File: src/rtl/traffic_cmd_parser.sv
// Framed command byte-stream parser for the traffic light controller.
// Validates header sync/type, assembles big-endian 16-bit data, and emits
// one-cycle command or error pulses. Frames stalled too long are dropped.
module traffic_cmd_parser #(
    parameter int unsigned TIMEOUT_CYC  = 1000,
    parameter logic [2:0]  SYNC_PATTERN = 3'b101
) (
    input  logic        clk_i,
    input  logic        srst_n_i,
    input  logic [7:0]  rx_data_i,
    input  logic        rx_valid_i,
    output logic        rx_ready_o,
    output logic [2:0]  cmd_type_o,
    output logic        cmd_valid_o,
    output logic [15:0] cmd_data_o,
    output logic        err_o,
    output logic [1:0]  err_code_o
);

    localparam int unsigned CntW = $clog2(TIMEOUT_CYC);
    localparam logic [CntW-1:0] TimeoutLast = CntW'(TIMEOUT_CYC - 1);

    localparam logic [1:0] ErrSync    = 2'd1;
    localparam logic [1:0] ErrContent = 2'd2;
    localparam logic [1:0] ErrTimeout = 2'd3;

    typedef enum logic [1:0] {StIdle, StGetHi, StGetLo, StIssue} state_e;

    state_e          r_state;
    logic [CntW-1:0] r_tcnt;
    logic [2:0]      r_type;
    logic [7:0]      r_hi;
    logic            r_cmd_valid;
    logic [2:0]      r_cmd_type;
    logic [15:0]     r_cmd_data;
    logic            r_err;
    logic [1:0]      r_err_code;

    logic        w_hs;
    logic        w_sync_ok;
    logic        w_rsv_ok;
    logic [2:0]  w_hdr_type;
    logic [15:0] w_data;
    logic        w_tmo;

    // Ready is gated by reset directly so the link is stalled during reset.
    assign rx_ready_o = srst_n_i & (r_state != StIssue);
    assign w_hs       = rx_valid_i & rx_ready_o;
    assign w_sync_ok  = (rx_data_i[7:5] == SYNC_PATTERN);
    assign w_rsv_ok   = (rx_data_i[4:3] == 2'b00);
    assign w_hdr_type = rx_data_i[2:0];
    assign w_data     = {r_hi, rx_data_i};
    // A byte arriving on the boundary cycle wins over the timeout.
    assign w_tmo      = (r_tcnt == TimeoutLast) & ~w_hs;

    // Frame FSM with registered command/error outputs and stall timer.
    always_ff @(posedge clk_i) begin
        if (!srst_n_i) begin
            r_state     <= StIdle;
            r_tcnt      <= '0;
            r_type      <= '0;
            r_hi        <= '0;
            r_cmd_valid <= 1'b0;
            r_cmd_type  <= '0;
            r_cmd_data  <= '0;
            r_err       <= 1'b0;
            r_err_code  <= '0;
        end else begin
            r_cmd_valid <= 1'b0;
            r_err       <= 1'b0;
            unique case (r_state)
                StIdle: begin
                    r_tcnt <= '0;
                    if (w_hs) begin
                        if (!w_sync_ok) begin
                            r_err      <= 1'b1;
                            r_err_code <= ErrSync;
                        end else if (!w_rsv_ok || w_hdr_type > 3'd5) begin
                            r_err      <= 1'b1;
                            r_err_code <= ErrContent;
                        end else if (w_hdr_type <= 3'd2) begin
                            r_cmd_valid <= 1'b1;
                            r_cmd_type  <= w_hdr_type;
                            r_cmd_data  <= '0;
                            r_state     <= StIssue;
                        end else begin
                            r_type  <= w_hdr_type;
                            r_state <= StGetHi;
                        end
                    end
                end
                StGetHi: begin
                    if (w_hs) begin
                        r_hi    <= rx_data_i;
                        r_tcnt  <= '0;
                        r_state <= StGetLo;
                    end else if (w_tmo) begin
                        r_err      <= 1'b1;
                        r_err_code <= ErrTimeout;
                        r_tcnt     <= '0;
                        r_state    <= StIdle;
                    end else begin
                        r_tcnt <= r_tcnt + CntW'(1);
                    end
                end
                StGetLo: begin
                    if (w_hs) begin
                        r_tcnt <= '0;
                        if (w_data == 16'h0000) begin
                            r_err      <= 1'b1;
                            r_err_code <= ErrContent;
                            r_state    <= StIdle;
                        end else begin
                            r_cmd_valid <= 1'b1;
                            r_cmd_type  <= r_type;
                            r_cmd_data  <= w_data;
                            r_state     <= StIssue;
                        end
                    end else if (w_tmo) begin
                        r_err      <= 1'b1;
                        r_err_code <= ErrTimeout;
                        r_tcnt     <= '0;
                        r_state    <= StIdle;
                    end else begin
                        r_tcnt <= r_tcnt + CntW'(1);
                    end
                end
                StIssue: begin
                    r_tcnt  <= '0;
                    r_state <= StIdle;
                end
                default: begin
                    r_tcnt  <= '0;
                    r_state <= StIdle;
                end
            endcase
        end
    end

    assign cmd_valid_o = r_cmd_valid;
    assign cmd_type_o  = r_cmd_type;
    assign cmd_data_o  = r_cmd_data;
    assign err_o       = r_err;
    assign err_code_o  = r_err_code;

endmodule
File: config.mk
export PLATFORM = asap7
export DESIGN_NAME = traffic_cmd_parser
export DESIGN_NICKNAME = d
export VERILOG_FILES = /design/src/rtl/traffic_cmd_parser.sv
export SDC_FILE = /design/constraint.sdc
export NUM_CORES = 1
export LEC_CHECK = 0
export BUFFER_PORTS_ARGS = -buffer_cell BUFx4_ASAP7_75t_R
export CORE_MARGIN = 2
export CORE_UTILIZATION = 53
export CORNER = WC
export CTS_BUF_LIST = BUFx2_ASAP7_75t_R BUFx4_ASAP7_75t_R BUFx8_ASAP7_75t_R
export DETAILED_ROUTE_END_ITERATION = 16
export GPL_TIMING_DRIVEN = 0
export PLACE_DENSITY_LB_ADDON = 0.08
export SYNTH_ARGS = -nofsm -noshare
export SYNTH_HDL_FRONTEND = slang
export SYNTH_SLANG_ARGS = --single-unit
File: constraint.sdc
# times in ps, capacitances in fF
create_clock -name clk_i -period 444 [get_ports clk_i]
set_clock_uncertainty 10 [all_clocks]
set_input_delay 44.4 -clock clk_i [delete_from_list [all_inputs] [get_ports clk_i]]
set_output_delay 44.4 -clock clk_i [all_outputs]
set_load 0.5 [all_outputs]
==> metrics.yaml <==
worst_setup_path:
  required_ps: 496
  setup.worst_path.start_class: "flip-flop"
  cp.arrival_ps: 506
  cp-end-kind: "flip-flop"
  worst-setup-path-type: "reg -> reg"
  r2r_cells: 8
  crit_path_max_fanout: 10
detailed_routing:
  vias: 2563
  drcViolationCount: 0
  wl_per_cell_um: 1.68
  firstDrtPassIters: 3
  m3WireLength_um: 312
  ant_nets: 0
  wl_um: 659
  drt_iter0_drc: 107
  wl_m4_um: 45
  drt-m2-wl_um: 282
  viasPerCell: 6.52
sta:
  period_needed_ps: 455
  grt_setup_unrepaired: "true"
  hold_viol_final: 0
  worst_slack_ps: -10.5
  final_max_slew_viol_count: 0
  clock.fmax_ghz: 2.20
  period_share: 1.02
  slew_headroom: 0.650
  worstMarginPinSlew_ps: 112
  finalSetupViolCount: 17
synth:
  yosys.area.top_type: "DFFHQNx1"
  yosys.area_share.adder: 0
  syn_nets: 284
  syn_inst: 273
  netlist_top_cells_area: "DFFHQNx1, OA211x2, AND3x1"
  synth_comb_area_leader: "compound AO/OA/AOI/OAI gates"
  synthFlopType: "DFFHQNx1"
  synth.most_common_cell: "DFFHQNx1"
  seq_area_frac_synth: 0.395
  synth.distinct_cells: 26
  synthSimpleGateAreaFrac: 0.234
  syn_avg_cell_area_um2: 0.124
  ys_ff_latch: 46
  synthTopCellsByCount: "DFFHQNx1, INVx1, OA211x2"
  synth_xor_area_frac: 0.0142
  synth-compound-area-share: 0.239
  async_flop_share: 0
  synth_area_um2: 34.0
  synth_top_area_frac: 0.395
  yosys_warnings: 1
grt:
  grt_pass1_vias: 2348
  gr-total-overflow: 0
  grt_use_total: 0.0555
  grt_start_max_net_pins: 15
  grt_pass1_wl_um: 1080
die:
  die_area_um2: 144
  start_util: 0.547
  fp-row-count: 29
  die_h_um: 12.0
  die_width_um: 12.0
  core_um2: 62.2
  pin_count: 35
hold_path:
  holdPathStages: 4
  hp-class: "in -> reg"
clocking:
  cts_root_buf: "BUFx2"
  cts_num_sinks: 46
  cts_buffers: 5
  cts_hold_buffers: 0
  clk_pin_slew_ps: 66
  cts_tree: "built"
  clock_path_buffers: 2
  cts-htree-levels: 2
  clk_latency_ps: 85
cells_and_area:
  antenna_cells: 0
  finalInstanceArea_um2: 41.6
  nNetsFinal: 345
  fin_util: 0.669
  syn_to_final_growth_pct: 22.3
  drive_gt1_frac: 0.493
power_and_ir_drop:
  vdd_drop_max_uv: 1300
  power_density_mw_per_mm2: 3760
  power_leakage_nw: 654
flow_run:
  cap_violations: 0
placement:
  gp_congestion: 0.566
  io_buffer_count: 34
  dpl.hpwl_um: 492
  placed_cell_area_um2: 39.1
status:
  status: "finished, violations left"
  failed_checks: "negative setup slack"
## worst max-delay path, stage by stage (launching register included)
cell      delay, ps
DFFHQNx1         98
INVx2            17
OR4x1            57
OR5x1            77
OAI21x1          35
BUFx6f           39
BUFx12f          28
AND3x1           37
OA21x2           32
## routing by layer
metal	vias up	part of all wire	track usage
M2	1378	0.43	0.128
M3	115	0.47	0.111
M6	0	0	0
M1	1043	-	-
M7	-	0	0
M4	27	0.068	0.0178
M5	0	0.027	0.0125
## final timing paths
check / from / end / slack [ps]
min reg2reg: err_code_o[1]$_SDFFE_PN0P_ / err_code_o[1]$_SDFFE_PN0P_ / 78
min: rx_valid_i / r_tcnt[2]$_SDFF_PP0_ / 10
max: r_hi[7]$_SDFFE_PN0P_ / cmd_data_o[10]$_SDFFE_PN0P_ / -11
max reg2reg: r_hi[7]$_SDFFE_PN0P_ / cmd_data_o[10]$_SDFFE_PN0P_ / -11
## layout make-up
| cell class | count | area (µm²) |
|---|---|---|
| Fill cell | 381 | 20.6 |
| Multi-Input combinational cell | 161 | 16.6 |
| Sequential cell | 46 | 13.4 |
| Timing Repair Buffer | 58 | 5.28 |
| Buffer | 25 | 2.23 |
| Tap cell | 58 | 1.69 |
| Inverter | 37 | 1.65 |
| Clock buffer | 6 | 0.539 |
| Clock inverter | 2 | 0.146 |
## layout by cell type, fill, tap and decap left out
cell type	instances
AOI221x1	1
NAND2x2	1
BUFx2	42
AOI211x1	3
NOR2x1	6
OR2x2	6
AND2x2	7
BUFx4	34
OR3x1	7
OR4x1	5
AO221x1	3
INVx4	1
AND3x1	28
INVx2	3
AO21x1	4
BUFx12f	1
AND4x2	1
AOI21x1	1
OR2x6	1
DFFHQNx1	46
AND4x1	1
OAI21x1	5
BUFx8	1
BUFx6f	2
OA211x2	33
XOR2x2	3
OA21x2	20
INVx1	35
BUFx3	9
OR5x1	2
NAND2x1	23
## power by group
| group | switching [W] | internal, W | leakage [nW] |
|---|---|---|---|
| logic | 0.00000578 | 0.00000529 | 528 |
| clock network | 0.0000310 | 0.0000165 | 10.1 |
| registers | 0.000000294 | 0.0000966 | 116 |
## stage by stage
stage / total power, W / worst slack, ps / hold slack, ps / instances / setup TNS [ps]
global route: 0.000161 / -21.3 / 5.30 / 393 / -319
global placement: 0.000112 / -18.1 / 79.4 / 365 / -252
CTS: 0.000157 / -12.2 / 7.36 / 390 / -168
detailed placement: 0.000112 / -17.7 / 79.2 / 365 / -239
floorplan: 0.000107 / 0.517 / 62.7 / 273 / 0
finish: 0.000156 / -10.5 / 9.64 / 393 / -137
## logic make-up after synthesis
logic type,after synthesis
DFF,46
and+or+nand+nor,88
xor gates and xnor gates,3
AOI/OAI and AO/OA,70
buffers and inverters,66
## timing repair
item / 4_1_cts / 5_1_grt
setup endpoints to repair: 17 / 27
setup buffers: 20 / 4
pin swaps: 9 / 9
resized for setup: 9 / 1
## state kept, by name, indices dropped and copies added, names as in the netlist
name         count
cmd_type_o       3
r_tcnt          10
r_hi             8
err_code_o       2
r_state          2
cmd_valid_o      1
cmd_data_o      16
r_type           3
err_o            1
Note: power is estimated with default switching activity, not from simulation.
